This run uses the IHP SG13G2 PDK with a modified .lib file. The gates' delay, capacitance and power values were changed, so the results differ from those of the original IHP SG13G2. The other PDK files (.lef, .gds, wire RC) are unchanged.

==> src/rtl/branch_predictor.sv <==
// Gshare branch predictor: 2-bit saturating counter BHT indexed by PC (optionally XOR
// global history), trained non-speculatively from MEM, initialised by a post-reset sweep.
module branch_predictor #(
  parameter int INDEX_BITS = 6,
  parameter int GHR_BITS   = 4,
  parameter bit GHR_ENABLE = 1'b1
) (
  input  logic                  clk,
  input  logic                  reset,
  input  logic [31:0]           in_addr,
  input  logic [31:0]           offset,
  input  logic                  branch_decode_sig,
  input  logic                  upd_valid,
  input  logic [INDEX_BITS-1:0] upd_index,
  input  logic                  upd_taken,
  output logic                  prediction,
  output logic [INDEX_BITS-1:0] pred_index,
  output logic [31:0]           branch_addr,
  output logic                  init_done
);

  localparam int ENTRIES = 1 << INDEX_BITS;

  typedef enum logic {INIT, RUN} state_t;

  state_t                state;
  logic [INDEX_BITS-1:0] sweep;
  logic [GHR_BITS-1:0]   ghr;
  logic [GHR_BITS-1:0]   ghr_next;
  logic [1:0]            bht [ENTRIES];

  logic [INDEX_BITS-1:0] pc_idx;
  logic [INDEX_BITS-1:0] ghr_ext;
  logic                  wr_en;
  logic [INDEX_BITS-1:0] wr_addr;
  logic [1:0]            wr_data;
  logic [1:0]            cur;

  assign pc_idx  = in_addr[INDEX_BITS+1:2];
  assign ghr_ext = INDEX_BITS'(ghr);

  generate
    if (GHR_BITS > 1) begin : g_shift
      assign ghr_next = {ghr[GHR_BITS-2:0], upd_taken};
    end else begin : g_single
      assign ghr_next = upd_taken;
    end
  endgenerate

  always_comb begin
    pred_index  = GHR_ENABLE ? (pc_idx ^ ghr_ext) : pc_idx;
    prediction  = bht[pred_index][1] & branch_decode_sig & init_done;
    branch_addr = in_addr + offset;
  end

  // Single write port: the init sweep owns it in INIT, training owns it in RUN.
  always_comb begin
    wr_en   = 1'b0;
    wr_addr = sweep;
    wr_data = 2'b01;
    cur     = bht[upd_index];
    if (!reset) begin
      if (state == INIT) begin
        wr_en = 1'b1;
      end else if (upd_valid) begin
        wr_en   = 1'b1;
        wr_addr = upd_index;
        if (upd_taken) wr_data = (cur == 2'b11) ? cur : cur + 2'd1;
        else           wr_data = (cur == 2'b00) ? cur : cur - 2'd1;
      end
    end
  end

  always_ff @(posedge clk) begin
    if (wr_en) bht[wr_addr] <= wr_data;
  end

  always_ff @(posedge clk) begin
    if (reset) begin
      state     <= INIT;
      sweep     <= '0;
      ghr       <= '0;
      init_done <= 1'b0;
    end else begin
      case (state)
        INIT: begin
          sweep <= sweep + 1'b1;
          if (sweep == '1) begin
            state     <= RUN;
            init_done <= 1'b1;
          end
        end
        RUN: begin
          if (upd_valid) ghr <= ghr_next;
        end
        default: state <= INIT;
      endcase
    end
  end

endmodule

==> config.mk <==
export PLATFORM = ihp-sg13g2
export DESIGN_NAME = branch_predictor
export DESIGN_NICKNAME = d
export VERILOG_FILES = /design/src/rtl/branch_predictor.sv
export SDC_FILE = /design/constraint.sdc
export NUM_CORES = 1
export LEC_CHECK = 0
export BUFFER_PORTS_ARGS = -buffer_cell sg13g2_buf_2
export CAP_MARGIN = 0
export CELL_PAD_IN_SITES_DETAIL_PLACEMENT = 1
export CELL_PAD_IN_SITES_GLOBAL_PLACEMENT = 1
export CORE_MARGIN = 22
export CORE_UTILIZATION = 54
export CTS_BUF_LIST = sg13g2_buf_8
export CTS_CLUSTER_SIZE = 7
export DETAILED_ROUTE_END_ITERATION = 8
export HOLD_SLACK_MARGIN = 0.1
export LIB_FILES = /design/modified/sg13g2_stdcell_typ_1p20V_25C.lib
export PLACE_DENSITY_LB_ADDON = 0.12
export RECOVER_POWER = 25
export SYNTH_ARGS = -nofsm -noshare
export SYNTH_HDL_FRONTEND = slang
export SYNTH_SLANG_ARGS = --single-unit
==> constraint.sdc <==
create_clock -name clk -period 3.65 [get_ports clk]
set_clock_uncertainty 0.2 [all_clocks]
set_input_delay 0.73 -clock clk [delete_from_list [all_inputs] [get_ports clk]]
set_output_delay 0.73 -clock clk [all_outputs]
set_load 0.01 [all_outputs]
==> ihp-sg13g2_excerpts/config.mk <==
# Some lines of ihp-sg13g2/config.mk
# The design's config.mk overrides what is set with ?=.
export DONT_USE_CELLS += \
sg13g2_lgcp_1 \
sg13g2_sighold \
sg13g2_slgcp_1 \
sg13g2_dfrbp_2
export IO_PLACER_V ?= Metal2
export IO_PLACER_H ?= Metal3
export MIN_ROUTING_LAYER    ?= Metal2
export MAX_ROUTING_LAYER    ?= Metal5
==> ihp-sg13g2_excerpts/tech.lef <==
# Some lines of ihp-sg13g2/lef/sg13g2_tech.lef
LAYER Metal1
  TYPE ROUTING ;
  DIRECTION HORIZONTAL ;
  PITCH 0.42 ;
  WIDTH 0.16 ;
END Metal1
LAYER Metal2
  TYPE ROUTING ;
  DIRECTION VERTICAL ;
  PITCH 0.48 ;
  WIDTH 0.20 ;
END Metal2
LAYER Metal3
  TYPE ROUTING ;
  DIRECTION HORIZONTAL ;
  PITCH 0.42 ;
  WIDTH 0.20 ;
END Metal3
LAYER Metal4
  TYPE ROUTING ;
  DIRECTION VERTICAL ;
  PITCH 0.48 ;
  WIDTH 0.20 ;
END Metal4
LAYER Metal5
  TYPE ROUTING ;
  DIRECTION HORIZONTAL ;
  PITCH 0.42 ;
  WIDTH 0.20 ;
END Metal5
# Some lines of ihp-sg13g2/lef/sg13g2_stdcell.lef
SITE CoreSite
  CLASS CORE ;
  SIZE 0.48 BY 3.78 ;
END CoreSite
==> ihp-sg13g2_excerpts/setRC.tcl <==
# Some lines of ihp-sg13g2/setRC.tcl
# kohm/um and pF/um, for estimates until the routed wires are extracted.
set_layer_rc -layer Metal2 -resistance 2.53519E-03 -capacitance 1.69121E-04
set_layer_rc -layer Metal3 -resistance 1.54329E-03 -capacitance 1.82832E-04
set_layer_rc -layer Metal4 -resistance 6.31424E-04 -capacitance 1.66454E-04
set_layer_rc -layer Metal5 -resistance 6.84051E-04 -capacitance 8.57431E-05
set_wire_rc -signal -resistance 2.07259E-03 -capacitance 1.73072E-04
set_wire_rc -clock -resistance 2.48603E-03 -capacitance 1.44812E-04
==> ihp-sg13g2_excerpts/modified/cells.lib <==
/* modified .lib (not the original values) */
/* Excerpt of the modified library that the flow read. Cells: for some kinds of gate, the type with
   the most instances after synthesis of run 1. Some cells of the worst setup path after synthesis
   of run 1 are included. Delay tables are given for some arcs of that path, cut to the rows and
   columns near its slews and loads. Where several tables fit an arc's edges, the slowest sets its
   delay; tables that set no delay on this path are left out. Further tables are examples, with
   their first few index points only. Everything else is left out. */
/* /design/modified/sg13g2_stdcell_typ_1p20V_25C.lib (modified) */
library (sg13g2_stdcell_typ_1p20V_25C) {
  delay_model : table_lookup;
  capacitive_load_unit (1,pf);
  leakage_power_unit : "1pW";
  time_unit : "1ns";
  voltage_unit : "1V";
  input_threshold_pct_fall : 50;
  input_threshold_pct_rise : 50;
  nom_voltage : 1.2;
  output_threshold_pct_fall : 50;
  output_threshold_pct_rise : 50;
  slew_lower_threshold_pct_fall : 20;
  slew_lower_threshold_pct_rise : 20;
  slew_upper_threshold_pct_fall : 80;
  slew_upper_threshold_pct_rise : 80;
  power_lut_template (POWER_7x7ds1) {
    variable_1 : input_transition_time;
    variable_2 : total_output_net_capacitance;
  }
  lu_table_template (TIMING_DELAY_7x7ds1) {
    variable_1 : input_net_transition;
    variable_2 : total_output_net_capacitance;
  }
  power_lut_template (passive_POWER_7x1ds1) {
    variable_1 : input_transition_time;
  }
  cell (sg13g2_a21oi_1) {
    area : 9.072;
    cell_leakage_power : 264.442;
    pin (Y) {
      direction : "output";
      function : "!((A1*A2)+B1)";
      timing () {
        related_pin : "A2";
        timing_sense : negative_unate;
        timing_type : combinational;
        cell_fall (TIMING_DELAY_7x7ds1) {
          index_1 ("0.0186, 0.0966, 0.174");
          index_2 ("0.001, 0.0234");
          values ( \
            "0.0376047, 0.118889", \
            "0.0623717, 0.151001", \
            "0.0786521, 0.178814" \
          );
        }
      }
      timing () {
        related_pin : "B1";
        timing_sense : negative_unate;
        timing_type : combinational;
        when : "(A1 * !A2)";
        cell_rise (TIMING_DELAY_7x7ds1) {
          index_1 ("0.0186, 0.0966");
          index_2 ("0.001, 0.0234, 0.039");
          values ( \
            "0.0380565, 0.152979, 0.230876", \
            "0.0614678, 0.183282, 0.261393" \
          );
        }
      }
    }
    pin (A1) {
      direction : "input";
      capacitance : 0.00319476;
    }
    pin (A2) {
      direction : "input";
      capacitance : 0.00323246;
    }
    pin (B1) {
      direction : "input";
      capacitance : 0.00305099;
    }
  }
  cell (sg13g2_and2_1) {
    area : 9.072;
    cell_leakage_power : 172.013;
    pin (X) {
      direction : "output";
      function : "(A*B)";
    }
    pin (A) {
      direction : "input";
      capacitance : 0.00279682;
    }
    pin (B) {
      direction : "input";
      capacitance : 0.00278973;
    }
  }
  cell (sg13g2_and3_1) {
    area : 12.7008;
    pin (X) {
      direction : "output";
      function : "(A*B*C)";
      timing () {
        related_pin : "C";
        timing_sense : positive_unate;
        timing_type : combinational;
        cell_fall (TIMING_DELAY_7x7ds1) {
          index_1 ("0.0186, 0.0966, 0.174");
          index_2 ("0.001, 0.0234");
          values ( \
            "0.0497699, 0.0920218", \
            "0.0774706, 0.12024", \
            "0.0962438, 0.140003" \
          );
        }
      }
    }
    pin (A) {
      direction : "input";
      capacitance : 0.00278929;
    }
    pin (B) {
      direction : "input";
      capacitance : 0.00276585;
    }
    pin (C) {
      direction : "input";
      capacitance : 0.00277473;
    }
  }
  cell (sg13g2_buf_2) {
    area : 9.072;
    cell_leakage_power : 281.395;
    pin (X) {
      direction : "output";
      function : "A";
      timing () {
        related_pin : "A";
        timing_sense : positive_unate;
        timing_type : combinational;
        cell_rise (TIMING_DELAY_7x7ds1) {
          index_1 ("0.0186, 0.0966, 0.174, 0.3294, 0.6408");
          index_2 ("0.001, 0.0468, 0.078, 0.1296, 0.216");
          values ( \
            "0.0684033, 0.153966, 0.20736, 0.29514, 0.442024", \
            "0.11408, 0.200962, 0.254297, 0.342016, 0.488617", \
            "0.143634, 0.232323, 0.28574, 0.373568, 0.52022", \
            "0.186406, 0.280255, 0.332801, 0.420118, 0.566385", \
            "0.245143, 0.351054, 0.403049, 0.489492, 0.635358" \
          );
        }
      }
    }
    pin (A) {
      direction : "input";
      capacitance : 0.00293357;
    }
  }
  cell (sg13g2_dfrbpq_1) {
    area : 48.9888;
    cell_leakage_power : 587.093;
    pin (Q) {
      direction : "output";
      function : "IQ";
      timing () {
        related_pin : "CLK";
        timing_sense : non_unate;
        timing_type : rising_edge;
        cell_rise (TIMING_DELAY_7x7ds1) {
          index_1 ("0.0186, 0.0966, 0.174");
          index_2 ("0.001, 0.0234");
          values ( \
            "0.162564, 0.230418", \
            "0.201638, 0.27009", \
            "0.228334, 0.29666" \
          );
        }
      }
    }
    pin (CLK) {
      direction : "input";
      capacitance : 0.00332362;
      internal_power () {
        rise_power (passive_POWER_7x1ds1) {
          index_1 ("0.0186, 0.0966, 0.174");
          values ( \
            "0.0176749, 0.0170568, 0.017099" \
          );
        }
      }
    }
    pin (D) {
      direction : "input";
      capacitance : 0.00170354;
    }
    pin (RESET_B) {
      direction : "input";
      capacitance : 0.00610399;
    }
    ff (IQ,IQN) {
      clear : "RESET_B'";
      clocked_on : "CLK";
      next_state : "D";
    }
  }
  cell (sg13g2_inv_1) {
    area : 5.4432;
    cell_leakage_power : 139.867;
    pin (Y) {
      direction : "output";
      function : "!(A)";
      timing () {
        related_pin : "A";
        timing_sense : negative_unate;
        timing_type : combinational;
        cell_rise (TIMING_DELAY_7x7ds1) {
          index_1 ("0.0186, 0.0966");
          index_2 ("0.001, 0.0234, 0.039");
          values ( \
            "0.0189195, 0.0781051, 0.117886", \
            "0.0366467, 0.117189, 0.158555" \
          );
        }
      }
    }
    pin (A) {
      direction : "input";
      capacitance : 0.0031542;
    }
  }
  cell (sg13g2_mux2_1) {
    area : 18.144;
    cell_leakage_power : 384.289;
    pin (X) {
      direction : "output";
      function : "(!S*A0)+(S*A1)";
      internal_power () {
        related_pin : "S";
        rise_power (POWER_7x7ds1) {
          index_1 ("0.0186, 0.0966, 0.174");
          index_2 ("0.001, 0.0234, 0.039");
          values ( \
            "0.0160659, 0.0167395, 0.0167882", \
            "0.0159042, 0.0165437, 0.0166471", \
            "0.015849, 0.0163632, 0.0164722" \
          );
        }
      }
    }
    pin (A0) {
      direction : "input";
      capacitance : 0.0030308;
    }
    pin (A1) {
      direction : "input";
      capacitance : 0.00314422;
    }
    pin (S) {
      direction : "input";
      capacitance : 0.00550484;
    }
  }
  cell (sg13g2_mux4_1) {
    area : 38.1024;
    pin (X) {
      direction : "output";
      function : "(A0*(!S0*!S1))+(A1*(S0*!S1))+(A2*(!S0*S1))+(A3*(S0*S1))";
      timing () {
        related_pin : "S0";
        timing_sense : negative_unate;
        timing_type : combinational;
        when : "(A2 * !A3 * S1)";
        cell_fall (TIMING_DELAY_7x7ds1) {
          index_1 ("0.174, 0.3294");
          index_2 ("0.001, 0.0234");
          values ( \
            "0.223329, 0.292744", \
            "0.255289, 0.32454" \
          );
        }
      }
    }
    pin (A0) {
      direction : "input";
      capacitance : 0.00303282;
    }
    pin (A1) {
      direction : "input";
      capacitance : 0.00300812;
    }
    pin (A2) {
      direction : "input";
      capacitance : 0.00303134;
    }
    pin (A3) {
      direction : "input";
      capacitance : 0.00309866;
    }
    pin (S0) {
      direction : "input";
      capacitance : 0.00899117;
    }
    pin (S1) {
      direction : "input";
      capacitance : 0.00546967;
    }
  }
  cell (sg13g2_nand2_1) {
    area : 7.2576;
    cell_leakage_power : 165.741;
    pin (Y) {
      direction : "output";
      function : "!(A*B)";
      timing () {
        related_pin : "A";
        timing_sense : negative_unate;
        timing_type : combinational;
        cell_rise (TIMING_DELAY_7x7ds1) {
          index_1 ("0.0186, 0.0966");
          index_2 ("0.001, 0.0234");
          values ( \
            "0.0263529, 0.100758", \
            "0.0506985, 0.150235" \
          );
        }
      }
    }
    pin (A) {
      direction : "input";
      capacitance : 0.00395372;
    }
    pin (B) {
      direction : "input";
      capacitance : 0.00408002;
    }
  }
  cell (sg13g2_nor2_1) {
    area : 7.2576;
    cell_leakage_power : 129.361;
    pin (Y) {
      direction : "output";
      function : "!(A+B)";
    }
    pin (A) {
      direction : "input";
      capacitance : 0.00343597;
    }
    pin (B) {
      direction : "input";
      capacitance : 0.00329854;
    }
  }
  cell (sg13g2_nor2b_1) {
    area : 9.072;
    pin (Y) {
      direction : "output";
      function : "!(A+!B_N)";
      timing () {
        related_pin : "B_N";
        timing_sense : positive_unate;
        timing_type : combinational;
        cell_fall (TIMING_DELAY_7x7ds1) {
          index_1 ("0.0186, 0.0966, 0.174");
          index_2 ("0.001, 0.0234");
          values ( \
            "0.0530358, 0.101627", \
            "0.0830914, 0.132745", \
            "0.101749, 0.152285" \
          );
        }
      }
    }
    pin (A) {
      direction : "input";
      capacitance : 0.00330353;
    }
    pin (B_N) {
      direction : "input";
      capacitance : 0.0025605;
    }
  }
  cell (sg13g2_o21ai_1) {
    area : 9.072;
    cell_leakage_power : 317.866;
    pin (Y) {
      direction : "output";
      function : "!((A1+A2)*B1)";
      timing () {
        related_pin : "A1";
        timing_sense : negative_unate;
        timing_type : combinational;
        cell_rise (TIMING_DELAY_7x7ds1) {
          index_1 ("0.0186, 0.0966, 0.174");
          index_2 ("0.001, 0.0234, 0.039");
          values ( \
            "0.0655047, 0.219154, 0.324364", \
            "0.0934413, 0.250911, 0.356399", \
            "0.111606, 0.27809, 0.383963" \
          );
        }
      }
    }
    pin (A1) {
      direction : "input";
      capacitance : 0.00468645;
    }
    pin (A2) {
      direction : "input";
      capacitance : 0.00464343;
    }
    pin (B1) {
      direction : "input";
      capacitance : 0.00446139;
    }
  }
  cell (sg13g2_or2_1) {
    area : 9.072;
    cell_leakage_power : 282.642;
    pin (X) {
      direction : "output";
      function : "(A+B)";
      timing () {
        related_pin : "A";
        timing_sense : positive_unate;
        timing_type : combinational;
        cell_rise (TIMING_DELAY_7x7ds1) {
          index_1 ("0.0186, 0.0966, 0.174");
          index_2 ("0.001, 0.0234");
          values ( \
            "0.0479117, 0.10399", \
            "0.0795008, 0.136024", \
            "0.0998725, 0.157134" \
          );
        }
      }
    }
    pin (A) {
      direction : "input";
      capacitance : 0.00330813;
    }
    pin (B) {
      direction : "input";
      capacitance : 0.00307814;
    }
  }
  cell (sg13g2_tiehi) {
    area : 7.2576;
    cell_leakage_power : 69.0987;
    pin (L_HI) {
      direction : "output";
      function : "1";
    }
  }
  cell (sg13g2_xnor2_1) {
    area : 14.5152;
    cell_leakage_power : 346.685;
    pin (Y) {
      direction : "output";
      function : "!(A^B)";
      internal_power () {
        related_pin : "B";
        rise_power (POWER_7x7ds1) {
          index_1 ("0.0186, 0.0966, 0.174");
          index_2 ("0.001, 0.0234, 0.039");
          values ( \
            "0.00843194, 0.0083969, 0.0082056", \
            "0.00807452, 0.00824163, 0.00820102", \
            "0.00808043, 0.0082564, 0.00819811" \
          );
        }
      }
    }
    pin (A) {
      direction : "input";
      capacitance : 0.00579044;
    }
    pin (B) {
      direction : "input";
      capacitance : 0.00524096;
    }
  }
  cell (sg13g2_xor2_1) {
    area : 14.5152;
    pin (X) {
      direction : "output";
      function : "(A^B)";
      timing () {
        related_pin : "B";
        timing_sense : positive_unate;
        timing_type : combinational;
        when : "!A";
        cell_rise (TIMING_DELAY_7x7ds1) {
          index_1 ("0.0186, 0.0966");
          index_2 ("0.001, 0.0234");
          values ( \
            "0.0658757, 0.178945", \
            "0.0934349, 0.208416" \
          );
        }
      }
    }
    pin (A) {
      direction : "input";
      capacitance : 0.00591763;
    }
    pin (B) {
      direction : "input";
      capacitance : 0.00528968;
    }
  }
}
# results with the modified .lib
# The excerpt's cells in the synthesized netlist of run 1
[synth_cell_usage] lib_cell="dfrbpq_1" count=140 total_area_um2=6858.4
[synth_cell_usage] lib_cell="mux2_1" count=131 total_area_um2=2376.9
[synth_cell_usage] lib_cell="nand2_1" count=87 total_area_um2=631.4
[synth_cell_usage] lib_cell="mux4_1" count=60 total_area_um2=2286.1
[synth_cell_usage] lib_cell="nor2_1" count=53 total_area_um2=384.7
[synth_cell_usage] lib_cell="xnor2_1" count=48 total_area_um2=696.7
[synth_cell_usage] lib_cell="a21oi_1" count=41 total_area_um2=372.0
[synth_cell_usage] lib_cell="and2_1" count=38 total_area_um2=344.7
[synth_cell_usage] lib_cell="buf_2" count=32 total_area_um2=290.3
[synth_cell_usage] lib_cell="o21ai_1" count=32 total_area_um2=290.3
[synth_cell_usage] lib_cell="xor2_1" count=23 total_area_um2=333.8
[synth_cell_usage] lib_cell="or2_1" count=15 total_area_um2=136.1
[synth_cell_usage] lib_cell="inv_1" count=12 total_area_um2=65.3
[synth_cell_usage] lib_cell="nor2b_1" count=9 total_area_um2=81.6
[synth_cell_usage] lib_cell="and3_1" count=7 total_area_um2=88.9
[synth_cell_usage] lib_cell="tiehi" count=1 total_area_um2=7.3
[synth_cell_usage] lib_cell="types not in the excerpt (19)" count=126 total_area_um2=1400.4
[synth_cell_usage] lib_cell="all cells" count=855 total_area_um2=16645.0

# Worst setup path after synthesis of run 1, arc by arc
# No wires, ideal clock.
[synth_path_start] path_type="input -> output" port_arrival_ns=0.7300
[synth_arcs] lib_cell="buf_2" pins="A -> X" edge_in_out="rise -> rise" input_transition_ns=0.0000 fanout=6 output_load_pF=0.0250 cell_delay_ns=0.1022 t_out_ns=0.8322
[synth_arcs] lib_cell="xor2_1" pins="B -> X" edge_in_out="rise -> rise" input_transition_ns=0.0746 fanout=1 output_load_pF=0.0030 cell_delay_ns=0.0958 t_out_ns=0.9280
[synth_arcs] lib_cell="buf_2" pins="A -> X" edge_in_out="rise -> rise" input_transition_ns=0.0496 fanout=8 output_load_pF=0.0780 cell_delay_ns=0.2260 t_out_ns=1.1540
[synth_arcs] lib_cell="buf_2" pins="A -> X" edge_in_out="rise -> rise" input_transition_ns=0.2039 fanout=10 output_load_pF=0.1064 cell_delay_ns=0.3432 t_out_ns=1.4972
[synth_arcs] lib_cell="mux4_1" pins="S0 -> X" edge_in_out="rise -> fall" input_transition_ns=0.2748 fanout=1 output_load_pF=0.0025 cell_delay_ns=0.2488 t_out_ns=1.7460
[synth_arcs] lib_cell="nor2b_1" pins="B_N -> Y" edge_in_out="fall -> fall" input_transition_ns=0.0370 fanout=1 output_load_pF=0.0030 cell_delay_ns=0.0644 t_out_ns=1.8104
[synth_arcs] lib_cell="a21oi_1" pins="B1 -> Y" edge_in_out="fall -> rise" input_transition_ns=0.0478 fanout=1 output_load_pF=0.0033 cell_delay_ns=0.0588 t_out_ns=1.8692
[synth_arcs] lib_cell="a21oi_1" pins="A2 -> Y" edge_in_out="rise -> fall" input_transition_ns=0.0549 fanout=1 output_load_pF=0.0030 cell_delay_ns=0.0566 t_out_ns=1.9258
[synth_arcs] lib_cell="mux4_1" pins="A0 -> X" edge_in_out="fall -> fall" input_transition_ns=0.0361 fanout=1 output_load_pF=0.0027 cell_delay_ns=0.1491 t_out_ns=2.0749
[synth_arcs] lib_cell="and3_1" pins="C -> X" edge_in_out="fall -> fall" input_transition_ns=0.0339 fanout=1 output_load_pF=0.0100 cell_delay_ns=0.0722 t_out_ns=2.1471
[synth_capture] arrival_time_ns=2.1471 required_time_ns=2.7200 path_slack_ns=0.5729

# results with the modified .lib
==> results of run 1 <==
-- cells in the mapped netlist, types with 15 or more instances --
master and n:
buf_2 32, mux4_1 60, mux2_1 131, xnor2_1 48, and2_1 38, dfrbpq_1 140
nor2_1 53, a21oi_1 41, xor2_1 23, or2_1 15, o21ai_1 32, nand2_1 87
buf_1 27
-- worst max path at each step --
stage / start / endpoint / slack [ns] / cells after the start
2_1_floorplan: in_addr[4] / prediction / 0.57 / 10
3_3_place_gp: in_addr[0] / branch_addr[19] / 0.29 / 13
3_5_place_dp: offset[0] / branch_addr[19] / 0.23 / 13
4_1_cts: offset[0] / branch_addr[19] / 0.22 / 13
5_1_grt: offset[13] / branch_addr[29] / 0.06 / 13
6_report: in_addr[0] / branch_addr[31] / 0.24 / 13
-- cells by family (layout without fill, tap and decap cells) --
group                  count (synthesis)  after routing
AND/OR/NAND/NOR                      272            272
AO/OA/AOI/OAI                         98             98
flip-flops                           140            140
buffers and inverters                 82            239
multiplexers                         191            191
other                                  1            140
XOR/XNOR                              71             71
-- metal layers --
metal   share of wire [%]  track usage, %
Metal5              0.011               0
Metal4                2.9           0.239
Metal3                 44            15.4
Metal2                 53            25.9
-- flip-flops by register name, summed over array words and instances (netlist names) --
register,cells
bht,128
sweep,6
ghr,4
init_done,1
state,1
-- cell usage in the layout (no fill, tap or decap), types with 4 or more instances in the layout --
cell | Yosys | routed
a21o_1 | 12 | 12
a21oi_1 | 41 | 41
a221oi_1 | 4 | 4
a22oi_1 | 8 | 8
and2_1 | 38 | 38
and3_1 | 7 | 7
buf_1 | 27 | 56
buf_2 | 32 | 107
buf_8 | 7 | 50
dfrbpq_1 | 140 | 140
inv_1 | 12 | 24
mux2_1 | 131 | 131
mux4_1 | 60 | 60
nand2_1 | 87 | 87
nand2b_1 | 13 | 13
nand3_1 | 11 | 11
nand4_1 | 6 | 6
nor2_1 | 53 | 53
nor2b_1 | 9 | 9
nor3_1 | 14 | 13
nor4_1 | 4 | 4
o21ai_1 | 32 | 32
or2_1 | 15 | 15
tiehi | 1 | 140
xnor2_1 | 48 | 48
xor2_1 | 23 | 23
-- final cells by class --
cell class,instances,area [um^2]
fillers,1881,10900
inverters,12,65.3
flip-flops and latches,140,6860
clock inverters,12,65.3
multi-input cells,632,9010
tie cells,140,1020
repair buffers,166,1430
clock buffers,49,1160
-- metrics by stage --
stage	hold slack [ns]	util [%]
floorplan	0.0941	-
finish	0.114	64.3
detailed placement	0.107	60.5
CTS	0.118	64.5
global placement	0.103	60.5
global route	0.128	64.3
-- critical path: stages --
cell and delay (ns):
buf_2 0.09, a22oi_1 0.12, o21ai_1 0.14, a221oi_1 0.21, nor3_1 0.07, a221oi_1 0.27, nand2b_1 0.19, o21ai_1 0.13
a21o_1 0.11, and4_1 0.09, and3_1 0.07, nor4_2 0.12, buf_2 0.14
-- where the power goes --
group / internal, W / switching (W) / total (W)
Sequential: 0.00338 / 0.0000129 / 0.00339
Clock: 0.00158 / 0.000577 / 0.00215
Combinational: 0.000354 / 0.000251 / 0.000605
==> run_results.csv, run 1 <==
group,metric,value,unit
drt,ant_nets,0,
pwr,total_power,0.00615,W
pwr,power_density,314,nW/um^2
timing,slew_violations,0,
synthesis,synth_area_leaders,"dfrbpq_1 41%, mux2_1 14%, mux4_1 14%",
timing,drv_fanout,1,
place,gp_congestion,0.575,
clocking,cts_tree,"done",
floorplan,die-area,48200,um^2
timing,hold_viol,0,
worst_setup_path,path_class,"in -> out",
floorplan,start_util,54.6,%
synthesis,syn_inst,855,
worst_setup_path,timing.rr.start,"state$_SDFF_PP0_",
synthesis,synth_area,16600,um^2
floorplan,tap_cells,0,
worst_setup_path,cp.arrival,2.48,ns
finish,drive_above_1_share,14.7,%
worst_setup_path,rrSetupSlack,1.33,ns
synthesis,yosys.area_share.xor_xnor,6.19,%
floorplan,fp.dieH,220,um
worst_hold_path,min_to,"bht[18][0]$_DFFE_PP_",
finish,instances_no_fill,1151,
place,placed_area,18400,um^2
synthesis,yosys-mux-area-fraction,28.0,%
synthesis,synth_simple_gate_area_share,14.0,%
clocking,insertion_delay,0.40,ns
clocking,cts.hold.buffers_added,0,
synthesis,ys_warn_count,1,
grt,grt_pass1_vias,7629,
place,place_inst,1090,
drt,via_per_inst,6.22,
timing,tns,0,ns
pwr,leakage,885,nW
drt,drt-total-wl,36.4,mm
drt,drc,0,
grt,antenna_found_initial,0,
timing,worstMarginPinSlew,0.528,ns
pwr,worst_ir_drop_vdd,0.00536,V
place,dp_slack,0.229,ns
worst_hold_path,hp-start,"bht[18][0]$_DFFE_PP_",
clocking,postCtsSetupBuffers,0,
floorplan,coreArea,30500,um^2
clocking,h-tree-depth,5,
run_status,status,"complete, but fails checks",
run_status,failed_checks,"fanout limit",
worst_setup_path,end_kind,"primary output",
worst_setup_path,crit_fanout,4,
synthesis,yosysTopAreaCellShare,41.2,%
worst_setup_path,reg2regPathDepth,8,
place,port_buffers,114,
grt,grt_pass1_wl,55.6,mm
synthesis,synthFlopType,"dfrbpq_1",
worst_hold_path,min_path_type,"reg -> reg",
timing,rsz0062_at_grt,"no",
finish,diodes,0,
drt,drt-metal2-wl,19.3,mm
drt,wl_metal4,1.05,mm
floorplan,rows,46,
timing,layout_setup_ws,0.244,ns
worst_setup_path,start_kind,"input port",
worst_setup_path,r2r-end,"bht[19][0]$_DFFE_PP_",
timing,min_period,3.41,ns
drt,first_pass_iters,4,
clocking,ctsResizeCount,0,
synthesis,yosys.cell_types.count,35,
finish,stdcell_area,19600,um^2
worst_setup_path,required,2.72,ns
floorplan,dieWidth,220,um
grt,grtUsageTotal,10.1,%
drt,wl_metal3,16.1,mm
drt,num_vias,7159,
synthesis,synth-seq-cells,140,
synthesis,yosysTopAreaCell,"dfrbpq_1",
synthesis,synth_comb_area_leader,"multiplexers",
timing,setup_viol,0,
clocking,cts.sinks,140,
clocking,path_clk_slew,0.03,ns
timing,finalCritPeriodShare,93.3,%
clocking,numCtsBuffers,49,
drt,wl_per_cell,31.6,um
worst_hold_path,worstHoldPathCells,1,
grt,grt_overflow,0,
clocking,cts_root_buffer,"buf_8",
synthesis,yosysSeqAreaShare,41.2,%
timing,relSlewSlack,78.9,%
flow_run,maxCapViolations,0,
drt,drt_iter0_markers,248,
timing,max_freq,0.294,GHz
synthesis,synth-compound-area-share,5.85,%
place,dp_hpwl,27.7,mm
floorplan,io_pins,115,
grt,grt_max_degree,17,
finish,synthToLayoutAreaGrowth,17.8,%
synthesis,syn_area_per_cell,19.5,um^2
clocking,cts_buffer_depth,3,
finish,nNetsFinal,1216,
Power figures use the tool's default switching activity.
==> inputs of run 2 (changes only) <==
- PLACE_DENSITY_LB_ADDON: 0.12 -> 0.15
# results with the modified .lib
==> run_results.csv, run 2 (synthesis results as in run 1) <==
group,metric,value,unit
drt,drt-total-wl,37.2,mm
flow_run,maxCapViolations,0,
run_status,status,"complete, but fails checks",
worst_setup_path,cp.depth,11,
timing,hold_viol,0,
worst_setup_path,path_class,"in -> reg",
place,port_buffers,114,
timing,relSlewSlack,76.5,%
pwr,power_density,313,nW/um^2
timing,drv_fanout,1,
floorplan,coreArea,30500,um^2
finish,largest_register_ffs,128,
worst_setup_path,rrSetupSlack,1.30,ns
clocking,ctsResizeCount,0,
grt,grt_max_degree,17,
drt,via_per_inst,6.17,
floorplan,rows,46,
grt,grt_pass1_wl,56.8,mm
clocking,h-tree-depth,5,
pwr,leakage,880,nW
worst_setup_path,cp.arrival,3.58,ns
timing,min_period,3.50,ns
worst_setup_path,timing.rr.start,"state$_SDFF_PP0_",
drt,first_pass_iters,4,
grt,grt_overflow,0,
worst_setup_path,required,3.72,ns
drt,wl_per_cell,32.3,um
finish,finish.utilization,64.3,%
worst_setup_path,end_kind,"flip-flop",
clocking,postCtsSetupBuffers,0,
drt,ant_nets,0,
floorplan,dieWidth,220,um
place,dp_hpwl,27.9,mm
drt,drc,0,
floorplan,io_pins,115,
finish,drive_above_1_share,14.5,%
worst_setup_path,crit_top_cell,"buf_1",
worst_hold_path,min_path_type,"reg -> reg",
worst_setup_path,startpoint,"upd_index[2]",
worst_setup_path,reg2regPathDepth,8,
floorplan,fp.dieH,220,um
finish,diodes,0,
worst_setup_path,start_kind,"input port",
run_status,failed_checks,"fanout limit",
clocking,cts.hold.buffers_added,0,
timing,worstMarginPinSlew,0.590,ns
finish,layout_common_cells,"140 x dfrbpq_1, 140 x tiehi, 131 x mux2_1",
finish,reg_top3,"bht x128, sweep x6, ghr x4",
drt,drt_iter0_markers,303,
floorplan,die-area,48200,um^2
worst_setup_path,crit_fanout,8,
timing,rsz0062_at_grt,"no",
finish,regMostFlops,"bht",
clocking,cts_tree,"done",
worst_setup_path,crit_buf_inv,5,
clocking,cts_root_buffer,"buf_8",
pwr,worst_ir_drop_vdd,0.00398,V
finish,nNetsFinal,1218,
clocking,insertion_delay,0.40,ns
clocking,cts.sinks,140,
grt,antenna_found_initial,0,
worst_setup_path,critical-path-top-delay-family,"buffers and inverters",
worst_setup_path,cp_cell_sequence,"buf_1 > buf_1 > buf_1 > mux4_1 > mux4_1 > mux4_1 > o21ai_1 > a21oi_1 > buf_1 > buf_1 > mux2_1",
floorplan,tap_cells,0,
timing,setup_viol,0,
worst_setup_path,cp_slowest_cell,"buf_1",
worst_setup_path,critPathMaxStageDelay,0.53,ns
worst_setup_path,endpoint,"bht[41][1]$_DFFE_PP_",
timing,slew_violations,0,
finish,synthToLayoutAreaGrowth,17.8,%
grt,grtUsageTotal,10.3,%
floorplan,start_util,54.6,%
finish,n_fill_cell,1913,
worst_hold_path,worstHoldPathCells,1,
clocking,numCtsBuffers,49,
clocking,cts_buffer_depth,3,
timing,finalCritPeriodShare,96.0,%
timing,tns,0,ns
timing,max_freq,0.285,GHz
pwr,total_power,0.00614,W
worst_setup_path,r2r-end,"bht[23][0]$_DFFE_PP_",
clocking,path_clk_slew,0.03,ns
drt,num_vias,7113,
grt,grt_pass1_vias,7639,
place,gp_congestion,0.575,
==> run 2: changes by cell type in the layout (fill, tap and decap cells not counted) <==
cell    previous run  this run
buf_4              2         1
buf_1             56        59
nor3_2             3         2
nor3_1            13        14
==> run 2: worst min path at each step <==
stage	start	endpoint	slack [ns]
2_1_floorplan	bht[36][0]$_DFFE_PP_	bht[36][0]$_DFFE_PP_	0.09
3_3_place_gp	bht[38][0]$_DFFE_PP_	bht[38][0]$_DFFE_PP_	0.10
3_5_place_dp	bht[8][0]$_DFFE_PP_	bht[8][0]$_DFFE_PP_	0.10
4_1_cts	bht[26][0]$_DFFE_PP_	bht[26][0]$_DFFE_PP_	0.12
5_1_grt	bht[26][0]$_DFFE_PP_	bht[26][0]$_DFFE_PP_	0.12
6_report	bht[26][0]$_DFFE_PP_	bht[26][0]$_DFFE_PP_	0.11
==> run 2: area by class of cell <==
class / count / area, um^2 / share of cell area [%]
flip-flops and latches: 140 / 6860 / 35.0
inverters: 12 / 65.3 / 0.333
clock buffers: 49 / 1160 / 5.90
tie cells: 140 / 1020 / 5.18
repair buffers: 168 / 1440 / 7.33
clock inverters: 12 / 65.3 / 0.333
multi-input cells: 632 / 9000 / 45.9
==> run 2: per-layer routing <==
metal | vias up | GRT usage [%] | wire length [um]
Metal1 | 3656 | - | -
Metal2 | 3344 | 27.1 | 20500
Metal3 | 107 | 15.2 | 15800
Metal4 | 6 | 0.276 | 902
Metal5 | - | 0 | 10
==> run 2: metrics by stage <==
stage	instances	cell area, um^2	worst slack, ns	hold WS (ns)
after floorplan	994	17700	0.573	0.0941
after detailed placement	1092	18400	0.189	0.105
after global placement	1092	18400	0.243	0.104
final	1153	19600	0.147	0.114
after CTS	1153	19700	0.182	0.117
after global routing	1153	19600	0.0185	0.119
==> run 2: power by group <==
part	internal (W)	total, W	switching [W]
Sequential	0.00338	0.00339	0.0000141
Clock	0.00158	0.00215	0.000569
Combinational	0.000353	0.000602	0.000249
Total	0.00531	0.00614	0.000832
